===== config.mk =====
export PLATFORM = ihp-sg13g2
export DESIGN_NAME = solver_dispatch_flat
export DESIGN_NICKNAME = d
export VERILOG_FILES = /design/src/rtl/solver_pkg.sv /design/src/rtl/solver_dispatch_if.sv /design/src/rtl/solver_dispatch_rise_detect.sv /design/src/rtl/solver_dispatch.sv /design/src/flat_wrapper.sv
export SDC_FILE = /design/constraint.sdc
export NUM_CORES = 1
export LEC_CHECK = 0
export ABC_AREA = 1
export ABC_CLOCK_PERIOD_IN_PS = 1200
export BUFFER_PORTS_ARGS = -buffer_cell sg13g2_buf_2
export CAP_MARGIN = 5
export CORE_ASPECT_RATIO = 0.9
export CORE_MARGIN = 18
export CORE_UTILIZATION = 54
export CTS_CLUSTER_DIAMETER = 150
export DETAILED_ROUTE_END_ITERATION = 8
export GPL_TIMING_DRIVEN = 0
export PLACE_DENSITY_LB_ADDON = 0.25
export SYNTH_ARGS = -nofsm -noshare
export SYNTH_HDL_FRONTEND = slang
export SYNTH_SLANG_ARGS = --single-unit

===== constraint.sdc =====
create_clock -name clock -period 1.2 [get_ports clock]
set_input_delay 0.18 -clock clock [delete_from_list [all_inputs] [get_ports clock]]
set_output_delay 0.18 -clock clock [all_outputs]
set_load 0.02 [all_outputs]

===== src/rtl/solver_pkg.sv =====
// Shared types and constants for the solver host-side dispatcher.
// Revision 1.0 - initial release.
`default_nettype none

package solver_pkg;

  typedef enum logic [2:0] {
    ST_IDLE    = 3'd0,
    ST_CONFIG  = 3'd1,
    ST_LOAD_RE = 3'd2,
    ST_LOAD_IM = 3'd3,
    ST_START   = 3'd4,
    ST_RUN     = 3'd5,
    ST_RESULT  = 3'd6
  } state_e;

  localparam logic [15:0] ITER_LIMIT_HIT    = 16'hFFFF;
  localparam int          DEFAULT_NUM_LIMBS = 1;
  localparam logic [15:0] DEFAULT_ITER_LIM  = 16'd256;

endpackage

`default_nettype wire


===== src/rtl/solver_dispatch_if.sv =====
// Host-side job/result signals plus the solver write/start/done port of the dispatcher.
// Revision 1.0 - initial release.
`default_nettype none

interface solver_dispatch_if #(
  parameter int LIMB_INDEX_BITS = 6,
  parameter int LIMB_WIDTH      = 32,
  parameter int TAG_BITS        = 16
);

  logic                       cfg_wr_en;
  logic [LIMB_INDEX_BITS-1:0] cfg_num_limbs;
  logic [15:0]                cfg_iter_lim;

  logic                       in_valid;
  logic                       in_ready;
  logic [LIMB_WIDTH-1:0]      in_data;
  logic [TAG_BITS-1:0]        in_tag;

  logic                       wr_real_en;
  logic                       wr_imag_en;
  logic [LIMB_INDEX_BITS-1:0] wr_ind;
  logic [LIMB_WIDTH-1:0]      c_limb_data;
  logic                       wr_num_limbs_en;
  logic [LIMB_INDEX_BITS-1:0] num_limbs_data;
  logic                       wr_iter_lim_en;
  logic [15:0]                iter_lim_data;
  logic                       start;
  logic                       out_ready;
  logic [15:0]                iteration_count;

  logic                       res_valid;
  logic                       res_ready;
  logic [TAG_BITS-1:0]        res_tag;
  logic [15:0]                res_count;
  logic                       res_escaped;
  logic [31:0]                res_cycles;
  logic                       busy;

  // Dispatcher side.
  modport slave (
    input  cfg_wr_en, cfg_num_limbs, cfg_iter_lim,
    input  in_valid, in_data, in_tag,
    output in_ready,
    output wr_real_en, wr_imag_en, wr_ind, c_limb_data,
    output wr_num_limbs_en, num_limbs_data, wr_iter_lim_en, iter_lim_data, start,
    input  out_ready, iteration_count,
    output res_valid, res_tag, res_count, res_escaped, res_cycles, busy,
    input  res_ready
  );

  // Host and solver environment side.
  modport master (
    output cfg_wr_en, cfg_num_limbs, cfg_iter_lim,
    output in_valid, in_data, in_tag,
    input  in_ready,
    input  wr_real_en, wr_imag_en, wr_ind, c_limb_data,
    input  wr_num_limbs_en, num_limbs_data, wr_iter_lim_en, iter_lim_data, start,
    output out_ready, iteration_count,
    input  res_valid, res_tag, res_count, res_escaped, res_cycles, busy,
    output res_ready
  );

endinterface

`default_nettype wire


===== src/rtl/solver_dispatch_rise_detect.sv =====
// rise_detect: flags a 0->1 transition of sig_i against its registered previous value.
// Revision 1.0 - initial release.
`default_nettype none

module rise_detect (
  input  logic clock,
  input  logic reset,
  input  logic sig_i,
  output logic rise_o
);

  logic prev_q;
  logic armed_q;

  always_ff @(posedge clock) begin
    if (reset) begin
      prev_q  <= 1'b0;
      armed_q <= 1'b0;
    end else begin
      prev_q  <= sig_i;
      armed_q <= 1'b1;
    end
  end

  // Disarmed for the first cycle out of reset so a level already high is not taken as an edge.
  assign rise_o = armed_q & sig_i & ~prev_q;

endmodule

`default_nettype wire


===== src/rtl/solver_dispatch.sv =====
// solver_dispatch: loads a job's c limbs into the solver, starts it and returns the tagged count.
// Optional job cycle counter under SOLVER_DISPATCH_PERF_EN. Revision 1.0 - initial release.
`default_nettype none

module solver_dispatch
  import solver_pkg::*;
#(
  parameter int LIMB_INDEX_BITS = 6,
  parameter int LIMB_WIDTH      = 32,
  parameter int TAG_BITS        = 16
) (
  input logic              clock,
  input logic              reset,
  solver_dispatch_if.slave bus
);

  localparam logic [LIMB_INDEX_BITS-1:0] IDX_ONE = LIMB_INDEX_BITS'(1);

  state_e                     state_q, state_d;
  logic [LIMB_INDEX_BITS-1:0] num_limbs_q;
  logic [15:0]                iter_lim_q;
  logic [LIMB_INDEX_BITS-1:0] job_n_q, job_n_d;
  logic [LIMB_INDEX_BITS-1:0] idx_q, idx_d;
  logic [TAG_BITS-1:0]        tag_q, tag_d;
  logic [LIMB_WIDTH-1:0]      hold_q, hold_d;
  logic                       wr_real_q, wr_real_d;
  logic                       wr_imag_q, wr_imag_d;
  logic [LIMB_INDEX_BITS-1:0] wr_ind_q, wr_ind_d;
  logic [LIMB_WIDTH-1:0]      c_limb_q, c_limb_d;
  logic                       wr_nl_q, wr_nl_d;
  logic [LIMB_INDEX_BITS-1:0] nl_data_q, nl_data_d;
  logic                       wr_il_q, wr_il_d;
  logic [15:0]                il_data_q, il_data_d;
  logic                       start_q, start_d;
  logic [15:0]                res_count_q, res_count_d;
  logic [TAG_BITS-1:0]        res_tag_q, res_tag_d;
  logic                       res_esc_q, res_esc_d;

  logic                       in_ready_w;
  logic                       in_fire_w;
  logic                       done_rise_w;
  logic [LIMB_INDEX_BITS-1:0] last_idx_w;

  rise_detect u_rise_detect (
    .clock  (clock),
    .reset  (reset),
    .sig_i  (bus.out_ready),
    .rise_o (done_rise_w)
  );

  assign in_ready_w = (state_q == ST_IDLE) || (state_q == ST_LOAD_RE) || (state_q == ST_LOAD_IM);
  assign in_fire_w  = bus.in_valid & in_ready_w;
  assign last_idx_w = job_n_q - IDX_ONE;

  // Config is live in every state; the job snapshots it on its first limb.
  always_ff @(posedge clock) begin
    if (reset) begin
      num_limbs_q <= LIMB_INDEX_BITS'(DEFAULT_NUM_LIMBS);
      iter_lim_q  <= DEFAULT_ITER_LIM;
    end else if (bus.cfg_wr_en) begin
      if (bus.cfg_num_limbs != '0) begin
        num_limbs_q <= bus.cfg_num_limbs;
      end
      iter_lim_q <= bus.cfg_iter_lim;
    end
  end

  always_ff @(posedge clock) begin
    if (reset) begin
      state_q     <= ST_IDLE;
      job_n_q     <= LIMB_INDEX_BITS'(DEFAULT_NUM_LIMBS);
      idx_q       <= '0;
      tag_q       <= '0;
      hold_q      <= '0;
      wr_real_q   <= 1'b0;
      wr_imag_q   <= 1'b0;
      wr_ind_q    <= '0;
      c_limb_q    <= '0;
      wr_nl_q     <= 1'b0;
      nl_data_q   <= '0;
      wr_il_q     <= 1'b0;
      il_data_q   <= '0;
      start_q     <= 1'b0;
      res_count_q <= '0;
      res_tag_q   <= '0;
      res_esc_q   <= 1'b0;
    end else begin
      state_q     <= state_d;
      job_n_q     <= job_n_d;
      idx_q       <= idx_d;
      tag_q       <= tag_d;
      hold_q      <= hold_d;
      wr_real_q   <= wr_real_d;
      wr_imag_q   <= wr_imag_d;
      wr_ind_q    <= wr_ind_d;
      c_limb_q    <= c_limb_d;
      wr_nl_q     <= wr_nl_d;
      nl_data_q   <= nl_data_d;
      wr_il_q     <= wr_il_d;
      il_data_q   <= il_data_d;
      start_q     <= start_d;
      res_count_q <= res_count_d;
      res_tag_q   <= res_tag_d;
      res_esc_q   <= res_esc_d;
    end
  end

  always_comb begin
    state_d     = state_q;
    job_n_d     = job_n_q;
    idx_d       = idx_q;
    tag_d       = tag_q;
    hold_d      = hold_q;
    wr_real_d   = 1'b0;
    wr_imag_d   = 1'b0;
    wr_ind_d    = wr_ind_q;
    c_limb_d    = c_limb_q;
    wr_nl_d     = 1'b0;
    nl_data_d   = nl_data_q;
    wr_il_d     = 1'b0;
    il_data_d   = il_data_q;
    start_d     = 1'b0;
    res_count_d = res_count_q;
    res_tag_d   = res_tag_q;
    res_esc_d   = res_esc_q;

    case (state_q)
      ST_IDLE: begin
        if (in_fire_w) begin
          tag_d     = bus.in_tag;
          hold_d    = bus.in_data;
          job_n_d   = num_limbs_q;
          wr_nl_d   = 1'b1;
          nl_data_d = num_limbs_q;
          wr_il_d   = 1'b1;
          il_data_d = iter_lim_q;
          state_d   = ST_CONFIG;
        end
      end
      ST_CONFIG: begin
        // re[0] was parked in hold_q so the config strobes reach the solver first.
        wr_real_d = 1'b1;
        wr_ind_d  = '0;
        c_limb_d  = hold_q;
        if (job_n_q == IDX_ONE) begin
          idx_d   = '0;
          state_d = ST_LOAD_IM;
        end else begin
          idx_d   = IDX_ONE;
          state_d = ST_LOAD_RE;
        end
      end
      ST_LOAD_RE: begin
        if (in_fire_w) begin
          wr_real_d = 1'b1;
          wr_ind_d  = idx_q;
          c_limb_d  = bus.in_data;
          if (idx_q == last_idx_w) begin
            idx_d   = '0;
            state_d = ST_LOAD_IM;
          end else begin
            idx_d = idx_q + IDX_ONE;
          end
        end
      end
      ST_LOAD_IM: begin
        if (in_fire_w) begin
          wr_imag_d = 1'b1;
          wr_ind_d  = idx_q;
          c_limb_d  = bus.in_data;
          if (idx_q == last_idx_w) begin
            idx_d   = '0;
            state_d = ST_START;
          end else begin
            idx_d = idx_q + IDX_ONE;
          end
        end
      end
      ST_START: begin
        start_d = 1'b1;
        state_d = ST_RUN;
      end
      ST_RUN: begin
        // Edge, not level: out_ready is still high from the previous job when start issues.
        if (done_rise_w) begin
          res_count_d = bus.iteration_count;
          res_esc_d   = (bus.iteration_count != ITER_LIMIT_HIT);
          res_tag_d   = tag_q;
          state_d     = ST_RESULT;
        end
      end
      ST_RESULT: begin
        if (bus.res_ready) begin
          state_d = ST_IDLE;
        end
      end
      default: state_d = ST_IDLE;
    endcase
  end

  assign bus.in_ready        = in_ready_w;
  assign bus.busy            = (state_q != ST_IDLE);
  assign bus.res_valid       = (state_q == ST_RESULT);
  assign bus.wr_real_en      = wr_real_q;
  assign bus.wr_imag_en      = wr_imag_q;
  assign bus.wr_ind          = wr_ind_q;
  assign bus.c_limb_data     = c_limb_q;
  assign bus.wr_num_limbs_en = wr_nl_q;
  assign bus.num_limbs_data  = nl_data_q;
  assign bus.wr_iter_lim_en  = wr_il_q;
  assign bus.iter_lim_data   = il_data_q;
  assign bus.start           = start_q;
  assign bus.res_count       = res_count_q;
  assign bus.res_tag         = res_tag_q;
  assign bus.res_escaped     = res_esc_q;

`ifdef SOLVER_DISPATCH_PERF_EN
  logic [31:0] perf_q;

  always_ff @(posedge clock) begin
    if (reset) begin
      perf_q <= '0;
    end else if (state_q == ST_IDLE) begin
      if (in_fire_w) begin
        perf_q <= '0;
      end
    end else if ((state_q != ST_RESULT) && (perf_q != 32'hFFFF_FFFF)) begin
      perf_q <= perf_q + 32'd1;
    end
  end

  assign bus.res_cycles = perf_q;
`else
  assign bus.res_cycles = '0;
`endif

endmodule

`default_nettype wire


===== src/flat_wrapper.sv =====
// flat-port wrapper written by rule: the top's interface ports become plain ports
module solver_dispatch_flat import solver_pkg::*;
#(
  parameter int LIMB_INDEX_BITS = 6,
  parameter int LIMB_WIDTH      = 32,
  parameter int TAG_BITS        = 16
)
  (clock, reset, bus_cfg_wr_en, bus_cfg_num_limbs, bus_cfg_iter_lim, bus_in_valid, bus_in_data, bus_in_tag, bus_in_ready, bus_wr_real_en, bus_wr_imag_en, bus_wr_ind, bus_c_limb_data, bus_wr_num_limbs_en, bus_num_limbs_data, bus_wr_iter_lim_en, bus_iter_lim_data, bus_start, bus_out_ready, bus_iteration_count, bus_res_valid, bus_res_tag, bus_res_count, bus_res_escaped, bus_res_cycles, bus_busy, bus_res_ready);
  solver_dispatch_if #(.LIMB_INDEX_BITS(LIMB_INDEX_BITS), .LIMB_WIDTH(LIMB_WIDTH), .TAG_BITS(TAG_BITS)) bus_i ();
  input logic clock;
  input logic reset;
  input wire logic [$bits(bus_i.cfg_wr_en)-1:0] bus_cfg_wr_en;
  input wire logic [$bits(bus_i.cfg_num_limbs)-1:0] bus_cfg_num_limbs;
  input wire logic [$bits(bus_i.cfg_iter_lim)-1:0] bus_cfg_iter_lim;
  input wire logic [$bits(bus_i.in_valid)-1:0] bus_in_valid;
  input wire logic [$bits(bus_i.in_data)-1:0] bus_in_data;
  input wire logic [$bits(bus_i.in_tag)-1:0] bus_in_tag;
  output wire logic [$bits(bus_i.in_ready)-1:0] bus_in_ready;
  output wire logic [$bits(bus_i.wr_real_en)-1:0] bus_wr_real_en;
  output wire logic [$bits(bus_i.wr_imag_en)-1:0] bus_wr_imag_en;
  output wire logic [$bits(bus_i.wr_ind)-1:0] bus_wr_ind;
  output wire logic [$bits(bus_i.c_limb_data)-1:0] bus_c_limb_data;
  output wire logic [$bits(bus_i.wr_num_limbs_en)-1:0] bus_wr_num_limbs_en;
  output wire logic [$bits(bus_i.num_limbs_data)-1:0] bus_num_limbs_data;
  output wire logic [$bits(bus_i.wr_iter_lim_en)-1:0] bus_wr_iter_lim_en;
  output wire logic [$bits(bus_i.iter_lim_data)-1:0] bus_iter_lim_data;
  output wire logic [$bits(bus_i.start)-1:0] bus_start;
  input wire logic [$bits(bus_i.out_ready)-1:0] bus_out_ready;
  input wire logic [$bits(bus_i.iteration_count)-1:0] bus_iteration_count;
  output wire logic [$bits(bus_i.res_valid)-1:0] bus_res_valid;
  output wire logic [$bits(bus_i.res_tag)-1:0] bus_res_tag;
  output wire logic [$bits(bus_i.res_count)-1:0] bus_res_count;
  output wire logic [$bits(bus_i.res_escaped)-1:0] bus_res_escaped;
  output wire logic [$bits(bus_i.res_cycles)-1:0] bus_res_cycles;
  output wire logic [$bits(bus_i.busy)-1:0] bus_busy;
  input wire logic [$bits(bus_i.res_ready)-1:0] bus_res_ready;
  assign bus_i.cfg_wr_en = bus_cfg_wr_en;
  assign bus_i.cfg_num_limbs = bus_cfg_num_limbs;
  assign bus_i.cfg_iter_lim = bus_cfg_iter_lim;
  assign bus_i.in_valid = bus_in_valid;
  assign bus_i.in_data = bus_in_data;
  assign bus_i.in_tag = bus_in_tag;
  assign bus_in_ready = bus_i.in_ready;
  assign bus_wr_real_en = bus_i.wr_real_en;
  assign bus_wr_imag_en = bus_i.wr_imag_en;
  assign bus_wr_ind = bus_i.wr_ind;
  assign bus_c_limb_data = bus_i.c_limb_data;
  assign bus_wr_num_limbs_en = bus_i.wr_num_limbs_en;
  assign bus_num_limbs_data = bus_i.num_limbs_data;
  assign bus_wr_iter_lim_en = bus_i.wr_iter_lim_en;
  assign bus_iter_lim_data = bus_i.iter_lim_data;
  assign bus_start = bus_i.start;
  assign bus_i.out_ready = bus_out_ready;
  assign bus_i.iteration_count = bus_iteration_count;
  assign bus_res_valid = bus_i.res_valid;
  assign bus_res_tag = bus_i.res_tag;
  assign bus_res_count = bus_i.res_count;
  assign bus_res_escaped = bus_i.res_escaped;
  assign bus_res_cycles = bus_i.res_cycles;
  assign bus_busy = bus_i.busy;
  assign bus_i.res_ready = bus_res_ready;
  solver_dispatch #(.LIMB_INDEX_BITS(LIMB_INDEX_BITS), .LIMB_WIDTH(LIMB_WIDTH), .TAG_BITS(TAG_BITS)) u_core (.clock(clock), .reset(reset), .bus(bus_i));
endmodule

==> results of run 1 <==
[cells by family (layout without fill, tap and decap cells)]
logic type                count (synthesis)  after routing
DFF                                     179            179
other                                     2            211
and+or+nand+nor                         148            148
AOI/OAI and AO/OA                       361            361
xor gates and xnor gates                  3              3
buffers and inverters                   240            638
[through the flow]
| stage | instances | setup TNS [ps] | total power [mW] |
|---|---|---|---|
| floorplan | 1142 | 0 | 13.8 |
| global placement | 1332 | -891 | 15.4 |
| detailed placement | 1393 | -40790 | 15.9 |
| CTS | 1524 | -5.17 | 22.3 |
| global route | 1540 | -2050 | 23.9 |
| finish | 1540 | -132 | 23.1 |
[worst max path at each step]
stage                                          end  cells after the start
3_3_place_gp   u_core.bus.res_tag[12]$_SDFFE_PP0P_                      9
5_1_grt         u_core.bus.res_tag[8]$_SDFFE_PP0P_                     12
2_1_floorplan       u_core.hold_q[23]$_SDFFE_PP0P_                      7
4_1_cts          u_core.bus.wr_ind[1]$_SDFFE_PP0P_                     10
3_5_place_dp        u_core.hold_q[19]$_SDFFE_PP0P_                     10
6_report        u_core.bus.res_tag[8]$_SDFFE_PP0P_                     12
[tightest hold or removal path, cell delays in order]
cell	delay (ps)
buf_2	50
a21oi_1	60
o21ai_1	30
[layout make-up]
class,count,area [µm²]
clock inverters,13,70.8
clock buffers,49,1500
inverters,138,777
repair buffers,337,3940
fillers,992,4880
plain buffers,101,1010
tie cells,211,1530
multi-input cells,512,4670
flip-flops and latches,179,8780
[flip-flops by register name, summed over array words and instances (netlist names)]
register / cells
u_core.bus.wr_imag_en: 1
u_core.bus.res_count: 16
u_core.bus.wr_ind: 6
u_core.u_rise_detect.prev_q: 1
u_core.bus.wr_num_limbs_en: 1
u_core.tag_q: 16
u_core.idx_q: 6
u_core.bus.num_limbs_data: 2
u_core.iter_lim_q: 16
u_core.bus.c_limb_data: 32
u_core.bus.res_escaped: 1
u_core.hold_q: 32
u_core.num_limbs_q: 6
u_core.job_n_q: 5
u_core.bus.wr_real_en: 1
u_core.bus.res_tag: 16
u_core.bus.iter_lim_data: 16
u_core.state_q: 3
u_core.u_rise_detect.armed_q: 1
u_core.bus.start: 1
[timing repair]
item | CTS | global route
setup buffers | 4 | 14
gates resized for setup | 72 | 63
cloned | 0 | 0
endpoints found under the setup margin | 141 | 128
hold endpoints to repair | 65 | 3
hold buffers | 65 | 3
pin swaps | 7 | 29
[power groups by stage]
| stage | combinational [mW] | clock, mW | sequential [mW] |
|---|---|---|---|
| global placement | 4.73 | 0 | 10.7 |
| finish | 6.37 | 5.97 | 10.7 |
| floorplan | 2.68 | 0 | 11.1 |
| detailed placement | 5.10 | 0 | 10.8 |
| global route | 6.90 | 6.22 | 10.8 |
| CTS | 5.67 | 5.94 | 10.7 |
[cells in the mapped netlist]
cell type	number
o21ai_1	198
dfrbpq_1	179
a21oi_1	163
inv_1	132
nand2_1	68
buf_1	64
buf_2	26
nor2_1	26
nand3_1	13
nor3_1	12
buf_4	7
nand2_2	6
nor2_2	6
buf_8	5
inv_2	5
nand4_1	4
nor4_1	4
nor2b_1	3
nand3b_1	2
xor2_1	2
and2_1	1
inv_4	1
nand2b_1	1
nor2b_2	1
nor3_2	1
tiehi	1
tielo	1
xnor2_1	1
[metal layers]
metal	track usage, %	vias to the layer above	share of wire [%]
Metal3	18.7	308	41
Metal1	-	4179	-
Metal4	0.466	6	4.1
Metal2	33.4	3850	55
Metal5	0	-	0.20
==> metrics.yaml, run 1 <==
dp_hpwl_mm: 28.7
grt.overflow.total: 0
viasPerCell: 5.42
max_stage_delay_ps: 200
hold_end: "u_core.iter_lim_q[8]$_SDFFE_PP1P_"
swShare_pct: 26.8
cts_made_buffers: 49
syn_to_final_growth_pct: 48.4
r2r_end: "u_core.bus.res_tag[8]$_SDFFE_PP0P_"
worst_setup_path_start_kind: "register"
postPlaceCellArea_um2: 18700
route.vias.total: 8343
die_w_um: 212
cts_tree: "built"
maxSlewViolCount: 0
ys_seq_elements: 179
yosys.area_share.simple_pct: 8.17
violations: "max-fanout violations, negative setup slack"
p_leak_nw: 504
critPathKind: "register to register"
synthCells: 933
fanout_violations: 1
worst-path-buf-inv: 7
avgSynthCellArea_um2: 16.1
status: "finished with violations"
min_period_ps: 1240
hold_start: "bus_cfg_iter_lim[8]"
synthMuxAreaShare_pct: 0
path_cells: "inv_4, nor2_2, nand2_2, inv_2, nand2_2, buf_8, buf_16, buf_16, buf_16, buf_1, o21ai_1, a21oi_1"
core_um2: 27200
routedLengthmetal2_mm: 22.5
finalCoreUtilization_pct: 82.0
clock_latency_ps: 380
ys_warn_count: 1
drive_gt1_share_pct: 23.8
antenna_found_initial: 0
dpl_worst_slack_ps: -508
tightest_slew_ps: 263
fin_crit_sh_pct: 103
wire_per_inst_um: 26.8
drt_pass1_iterations: 4
netSwitchingPower_mw: 6.19
endpoint_kind: "register"
num_rows: 41
htreeDepth: 5
p_comb_share_pct: 27.6
wl_metal3_mm: 17.0
final_common_cell: "buf_2"
port_buffers: 190
fin_hold_ws_ps: 15.5
slew_headroom_pct: 89.5
detail-route-antenna-nets: 0
vdd_drop_max_uv: 17700
synth_area_leader_cell: "dfrbpq_1"
layout_setup_ws_ps: -41.9
crit_family: "buffers and inverters"
track_usage_pct: 12.7
internal_power_mw: 16.9
syn_area_um2: 15000
startpoint: "u_core.state_q[0]$_SDFFE_PP0P_"
grt_pass1_vias: 8216
final_cell_mix: "219 x buf_2, 198 x o21ai_1, 179 x tiehi"
regToRegSetupSlack_ps: -40
cts.clk_slew.worst_paths_ps: 30
metal4_wirelength_mm: 1.68
max_cap_viol_count: 0
synth_xor_xnor_area_share_pct: 0.290
initial_core_util_pct: 55.3
dieHeight_um: 194
finalSetupViolations: 8
hold_viol: 0
r2r-start: "u_core.state_q[0]$_SDFFE_PP0P_"
place.gp.congestion: 0.549
synth.yosys.seq_area_share_pct: 58.4
holdPathStages: 3
synth_comb_area_leader: "compound AO/OA/AOI/OAI gates"
cp.required_ps: 1450
cp_max_fo: 8
clkPwrFrac_pct: 25.9
fin_area_um2: 22300
io_pins: 225
drt_iter0_drc: 556
grt_max_degree: 17
cpMostUsedCell: "buf_16"
grt_pass1_wl_mm: 59.1
drcViolationCount: 0
cts.sinks: 179
tap-cell-count: 0
ys_types: 28
powerDensity_nw_per_um2: 1040
timing.fmax_mhz: 805
die_area_um2: 41100
worst_ep_arrival_time_ps: 1500
ctsRootBufferMaster: "buf_8"
synth_top_area_share_pct: 58.4
min_path_type: "input port to register"
rsz0062_at_grt: "yes"
r2r_cells: 12
synth_compound_area_share_pct: 21.8
pwr-share-seq_pct: 46.5
cp_slowest_cell: "dfrbpq_2"
synth.area.top_cells: "dfrbpq_1 58%, o21ai_1 12%, a21oi_1 9.8%, inv_1 4.8%, nand2_1 3.3%"
cts.path.max_buffers: 3
diodes: 0
wl_mm: 41.3
clock_skew_ps: 10.7
fin_nets: 1621
Power figures use the tool's default switching activity.
==> inputs of run 2 (changes only) <==
--- a/config.mk
+++ b/config.mk
@@ -15,6 +15,7 @@
 export CTS_CLUSTER_DIAMETER = 150
 export DETAILED_ROUTE_END_ITERATION = 8
 export GPL_TIMING_DRIVEN = 0
+export MAX_ROUTING_LAYER = Metal4
 export PLACE_DENSITY_LB_ADDON = 0.25
 export SYNTH_ARGS = -nofsm -noshare
 export SYNTH_HDL_FRONTEND = slang
==> run 2 against run 1 <==
Compared with the run above: the run still ends with max-fanout violations, negative setup slack unresolved; global-route usage up 5.0 points; fmax is 0.50% lower; total power is essentially flat; setup slack worse by 6.3 ps; register-to-register slack barely moved; clock power about the same; clock skew about the same; critical endpoint unchanged; largest power group unchanged.
==> metrics.yaml, run 2 (synthesis gave the netlist of run 1 again) <==
startpoint: "u_core.state_q[0]$_SDFFE_PP0P_"  # unchanged
dp.cells: 1393  # unchanged
grt_pass1_wl_mm: 59.4  # was 59.1 mm
dpl_worst_slack_ps: -508  # unchanged
hold_viol: 0  # unchanged
p_leak_nw: 505  # was 504 nW
track_usage_pct: 17.7  # was 12.7%
final_cell_mix: "219 x buf_2, 198 x o21ai_1, 179 x tiehi"  # unchanged
vdd_drop_max_uv: 17700  # about the same
fin_area_um2: 22300  # about the same
clkPwrFrac_pct: 25.9  # about the same
drive_gt1_share_pct: 23.7  # was 23.8%
regToRegSetupSlack_ps: -50  # was -40 ps
route.vias.total: 8339  # was 8343
clock_skew_ps: 10.3  # was 10.7 ps
cts.path.max_buffers: 3  # unchanged
tap-cell-count: 0  # unchanged
finalSetupViolations: 9  # was 8
tightest_slew_ps: 258  # was 263 ps
antenna_found_initial: 0  # unchanged
wire_per_inst_um: 26.7  # was 26.8 µm
slew_headroom_pct: 89.7  # was 89.5%
die_area_um2: 41100  # unchanged
detail-route-antenna-nets: 0  # unchanged
drt_pass1_iterations: 4  # unchanged
drcViolationCount: 0  # unchanged
postPlaceCellArea_um2: 18700  # unchanged
min_period_ps: 1250  # was 1240 ps
layout.cells.non_filler: 1540  # unchanged
cts_tree: "built"  # unchanged
max_cap_viol_count: 0  # unchanged
cts_made_buffers: 49  # unchanged
port_buffers: 190  # unchanged
internal_power_mw: 16.9  # about the same
drt_iter0_drc: 618  # was 556
violations: "max-fanout violations, negative setup slack"  # unchanged
die_w_um: 212  # unchanged
crit_end: "u_core.bus.res_tag[8]$_SDFFE_PP0P_"  # unchanged
num_rows: 41  # unchanged
cts.clk_slew.worst_paths_ps: 30  # about the same
grt_pass1_vias: 8298  # was 8216
core_um2: 27200  # unchanged
cp_max_fo: 8  # unchanged
ctsRootBufferMaster: "buf_8"  # unchanged
wl_mm: 41.2  # was 41.3 mm
htreeDepth: 5  # unchanged
status: "finished with violations"  # unchanged
powerDensity_nw_per_um2: 1040  # about the same
final_common_cell: "buf_2"  # unchanged
endpoint_kind: "register"  # unchanged
cp.required_ps: 1450  # about the same
dieHeight_um: 194  # unchanged
place.gp.congestion: 0.687  # was 0.549
p_comb_share_pct: 27.6  # about the same
pwr-share-seq_pct: 46.5  # about the same
grt_max_degree: 17  # unchanged
swShare_pct: 26.8  # about the same
initial_core_util_pct: 55.3  # unchanged
grt.overflow.total: 0  # unchanged
timing.fmax_mhz: 801  # was 805 MHz
io_pins: 225  # unchanged
diodes: 0  # unchanged
dp_hpwl_mm: 28.7  # unchanged
viasPerCell: 5.41  # was 5.42
clock_latency_ps: 380  # about the same
worst_ep_arrival_time_ps: 1500  # about the same
fin_nets: 1621  # unchanged
fin_crit_sh_pct: 104  # was 103%
fanout_violations: 1  # unchanged
layout_setup_ws_ps: -48.2  # was -41.9 ps
fin_hold_ws_ps: 13.6  # was 15.5 ps
worst_setup_path_start_kind: "register"  # unchanged
min_path_type: "input port to register"  # unchanged
r2r_end: "u_core.bus.res_tag[8]$_SDFFE_PP0P_"  # unchanged
critPathKind: "register to register"  # unchanged
maxSlewViolCount: 0  # unchanged
netSwitchingPower_mw: 6.18  # was 6.19 mW
r2r-start: "u_core.state_q[0]$_SDFFE_PP0P_"  # unchanged
rsz0062_at_grt: "yes"  # unchanged
cts.sinks: 179  # unchanged
syn_to_final_growth_pct: 48.4  # about the same
r2r_cells: 12  # unchanged
run 2: cell count changes in the layout (fill, tap and decap cells not counted):
cell     delta
a21oi_2     -1
buf_8       +1
buf_4       -1
a21oi_1     +1
run 2: stage by stage:
stage	power (mW)	TNS [ps]	util, %
2_1_floorplan	13.8	0	-
6_report	23.1	-196	82.1
4_1_cts	22.3	-5.17	79.8
3_5_place_dp	15.9	-40790	68.9
5_1_grt	23.9	-1920	82.1
3_3_place_gp	15.4	-891	67.2
run 2: final cells by class:
| class | instances | area, µm² |
|---|---|---|
| flip-flops and latches | 179 | 8780 |
| clock buffers | 49 | 1500 |
| repair buffers | 337 | 3950 |
| fillers | 988 | 4870 |
| plain buffers | 101 | 1010 |
| inverters | 138 | 777 |
| clock inverters | 13 | 70.8 |
| multi-input cells | 512 | 4660 |
| tie cells | 211 | 1530 |
run 2: timing repair:
| action | 4_1_cts | 5_1_grt |
|---|---|---|
| setup buffers | 4 | 14 |
| resized for setup | 72 | 63 |
| hold endpoints to repair | 65 | 3 |
| endpoints found under the setup margin | 141 | 124 |
| hold buffers | 65 | 3 |
| pin swaps | 7 | 29 |
run 2: power by group through the flow:
stage	Combinational, mW	Sequential [mW]	Clock, mW
2_1_floorplan	2.68	11.1	0
3_3_place_gp	4.73	10.7	0
3_5_place_dp	5.10	10.8	0
4_1_cts	5.67	10.7	5.94
5_1_grt	6.90	10.8	6.22
6_report	6.36	10.7	5.97
run 2: worst min-delay path by stage:
stage,to,cells after the start,start
2_1_floorplan,u_core.job_n_q[4]$_SDFFE_PP0P_,2,u_core.num_limbs_q[4]$_SDFFE_PP0P_
3_3_place_gp,u_core.bus.iter_lim_data[3]$_SDFFE_PP0P_,2,u_core.iter_lim_q[3]$_SDFFE_PP0P_
3_5_place_dp,u_core.bus.res_tag[15]$_SDFFE_PP0P_,2,u_core.bus.res_tag[15]$_SDFFE_PP0P_
4_1_cts,u_core.iter_lim_q[8]$_SDFFE_PP1P_,3,bus_cfg_iter_lim[8]
5_1_grt,u_core.bus.res_count[9]$_SDFFE_PP0P_,3,bus_iteration_count[9]
6_report,u_core.iter_lim_q[8]$_SDFFE_PP1P_,3,bus_cfg_iter_lim[8]
run 2: per-layer routing:
layer	part of all wire [%]	up-vias	GRT usage, %	routed length (µm)
Metal5	0	-	-	0
Metal3	41	356	18.7	17000
Metal1	-	4174	-	-
Metal4	4.8	0	0.688	1960
Metal2	54	3809	33.2	22200
run 2: critical path: stages, from the launching register on:
cell and delay (ps):
dfrbpq_2 200, inv_4 40, nor2_2 90, nand2_2 80, inv_2 40, nand2_2 100, buf_8 120, buf_16 80
buf_16 70, buf_16 70, buf_1 90, o21ai_1 120, a21oi_1 50
==> inputs of run 3 (changes only) <==
--- a/config.mk
+++ b/config.mk
@@ -20,3 +20,4 @@
 export SYNTH_ARGS = -nofsm -noshare
 export SYNTH_HDL_FRONTEND = slang
 export SYNTH_SLANG_ARGS = --single-unit
+export TNS_END_PERCENT = 5
==> run 3 against run 2 <==
Compared with the run above: the flow still finishes with violations (max-fanout violations, negative setup slack); critical path type unchanged; clock skew fell by 1.7 ps; non-clock buffer count is 4 higher; sequential power barely moved; cell count increased by 0.26%; setup slack got worse by 38 ps; core utilization rose by 0.13 points; final area is 0.15% higher; register-to-register slack lost 40 ps; flip-flop and latch count did not move; global-route usage barely moved; die area unchanged; first-iteration DRC count down 1.3%.
==> metrics.yaml, run 3 (synthesis gave the netlist of run 1 again) <==
core_um2: 27200  # unchanged
cpMostUsedCell: "buf_16"  # unchanged
finalSetupViolations: 13  # was 9
violations: "max-fanout violations, negative setup slack"  # unchanged
cts.path.max_buffers: 3  # unchanged
hold_viol: 0  # unchanged
timing.fmax_mhz: 778  # was 801 MHz
grt_pass1_vias: 8291  # was 8298
crit_family: "buffers and inverters"  # unchanged
place.gp.congestion: 0.687  # unchanged
critPathKind: "register to register"  # unchanged
fin_hold_ws_ps: 14.8  # was 13.6 ps
fanout_violations: 1  # unchanged
wl_mm: 41.9  # was 41.2 mm
tap-cell-count: 0  # unchanged
fin_crit_sh_pct: 107  # was 104%
worst_ep_arrival_time_ps: 1540  # was 1500 ps
fin_nets: 1625  # was 1621
grt_max_degree: 17  # unchanged
antenna_found_initial: 0  # unchanged
cp_slowest_cell: "dfrbpq_2"  # unchanged
viasPerCell: 5.42  # was 5.41
drcViolationCount: 0  # unchanged
cts_tree: "built"  # unchanged
cts.sinks: 179  # unchanged
fin_area_um2: 22300  # about the same
clock_latency_ps: 380  # about the same
route.vias.total: 8376  # was 8339
ctsRootBufferMaster: "buf_8"  # unchanged
dp_hpwl_mm: 28.7  # unchanged
routedLengthmetal2_mm: 22.5  # was 22.2 mm
endpoint_kind: "register"  # unchanged
htreeDepth: 5  # unchanged
status: "finished with violations"  # unchanged
dieHeight_um: 194  # unchanged
tightest_slew_ps: 260  # was 258 ps
die_w_um: 212  # unchanged
initial_core_util_pct: 55.3  # unchanged
final_cell_mix: "218 x buf_2, 198 x o21ai_1, 179 x tiehi"  # was 219 x buf_2, 198 x o21ai_1, 179 x tiehi
max_cap_viol_count: 0  # unchanged
clock_skew_ps: 8.63  # was 10.3 ps
grt.overflow.total: 0  # unchanged
layout.cells.non_filler: 1544  # was 1540
num_rows: 41  # unchanged
cts_made_buffers: 49  # unchanged
maxSlewViolCount: 0  # unchanged
min_path_type: "input port to register"  # unchanged
layout_setup_ws_ps: -86.1  # was -48.2 ps
port_buffers: 190  # unchanged
metal4_wirelength_mm: 2.26  # was 1.96 mm
wire_per_inst_um: 27.1  # was 26.7 µm
worst_setup_path_start_kind: "register"  # unchanged
grt_pass1_wl_mm: 59.3  # was 59.4 mm
slew_headroom_pct: 89.6  # was 89.7%
worst-path-buf-inv: 7  # unchanged
drt_iter0_drc: 610  # was 618
syn_to_final_growth_pct: 48.6  # was 48.4%
wl_metal3_mm: 17.1  # was 17.0 mm
path_cells: "inv_4, nor2_2, nand2_2, inv_2, nand2_2, buf_8, buf_16, buf_16, buf_16, buf_1, o21ai_1, a21oi_1"  # unchanged
die_area_um2: 41100  # unchanged
powerDensity_nw_per_um2: 1040  # about the same
detail-route-antenna-nets: 0  # unchanged
dpl_worst_slack_ps: -508  # unchanged
max_stage_delay_ps: 210  # was 200 ps
rsz0062_at_grt: "yes"  # unchanged
track_usage_pct: 17.7  # about the same
postPlaceCellArea_um2: 18700  # unchanged
io_pins: 225  # unchanged
cp.required_ps: 1450  # about the same
final_common_cell: "buf_2"  # unchanged
diodes: 0  # unchanged
p_leak_nw: 502  # was 505 nW
drive_gt1_share_pct: 23.4  # was 23.7%
min_period_ps: 1290  # was 1250 ps
cp_max_fo: 8  # unchanged
vdd_drop_max_uv: 17600  # was 17700 µV
cts.clk_slew.worst_paths_ps: 30  # about the same
drt_pass1_iterations: 5  # was 4
dp.cells: 1393  # unchanged
==> run 3: changes by cell type in the layout (fill, tap and decap cells not counted), moves of 2 or more <==
| cell | change |
|---|---|
| buf_1 | +4 |
| inv_2 | +2 |
| inv_4 | -2 |
| nor3_1 | +2 |
| nor3_2 | -2 |
==> run 3: power breakdown <==
part	internal [mW]	total (mW)	switching [mW]
clock network	3.99	5.96	1.97
registers	10.1	10.7	0.599
logic	2.80	6.44	3.64
total	16.9	23.1	6.21
==> run 3: area by class of cell <==
cell class / instances / area (µm²)
tie: 211 / 1530
multi-input combinational: 512 / 4640
buffer: 102 / 1040
sequential: 179 / 8780
fill: 1002 / 4840
clock inverter: 13 / 70.8
timing repair buffer: 340 / 3980
inverter: 138 / 769
clock buffer: 49 / 1500
==> run 3: final timing paths <==
kind	start	endpoint	slack (ps)	cells past startpoint
worst max-delay path	u_core.state_q[0]$_SDFFE_PP0P_	u_core.bus.res_tag[14]$_SDFFE_PP0P_	-90	12
worst min-delay path	bus_cfg_iter_lim[8]	u_core.iter_lim_q[8]$_SDFFE_PP1P_	10	3
worst max register to register	u_core.state_q[0]$_SDFFE_PP0P_	u_core.bus.res_tag[14]$_SDFFE_PP0P_	-90	12
worst min register to register	u_core.iter_lim_q[5]$_SDFFE_PP0P_	u_core.bus.iter_lim_data[5]$_SDFFE_PP0P_	290	2
==> run 3: what timing repair did <==
action,4_1_cts,5_1_grt
setup buffers,2,20
pin swaps,3,21
gates cloned,0,0
hold buffers,65,2
endpoints found under the setup margin,141,123
hold endpoints to repair,65,2
resized for setup,68,65
==> run 3: through the flow <==
step	util, %	power (mW)	setup TNS, ps
floorplan	-	13.8	0
global placement	67.2	15.4	-891
detailed placement	68.9	15.9	-40790
CTS	79.6	22.3	-111
global route	82.2	24.0	-3060
finish	82.2	23.1	-535
==> run 3: worst register-to-register path: stages (launching register included) <==
cell      delay, ps
dfrbpq_2        210
inv_4            40
nor2_2          100
nand2_2          90
inv_2            40
nand2_2         100
buf_8           120
buf_16           80
buf_16           70
buf_16           70
buf_1            80
o21ai_1         110
a21oi_1          70
==> run 3: routing by layer <==
metal   GRT usage [%]  part of all wire, %  up-vias
Metal1              -                    -     4189
Metal5              -                    0        -
Metal3           18.8                   41      347
Metal4          0.688                  5.4        0
Metal2           33.2                   54     3840
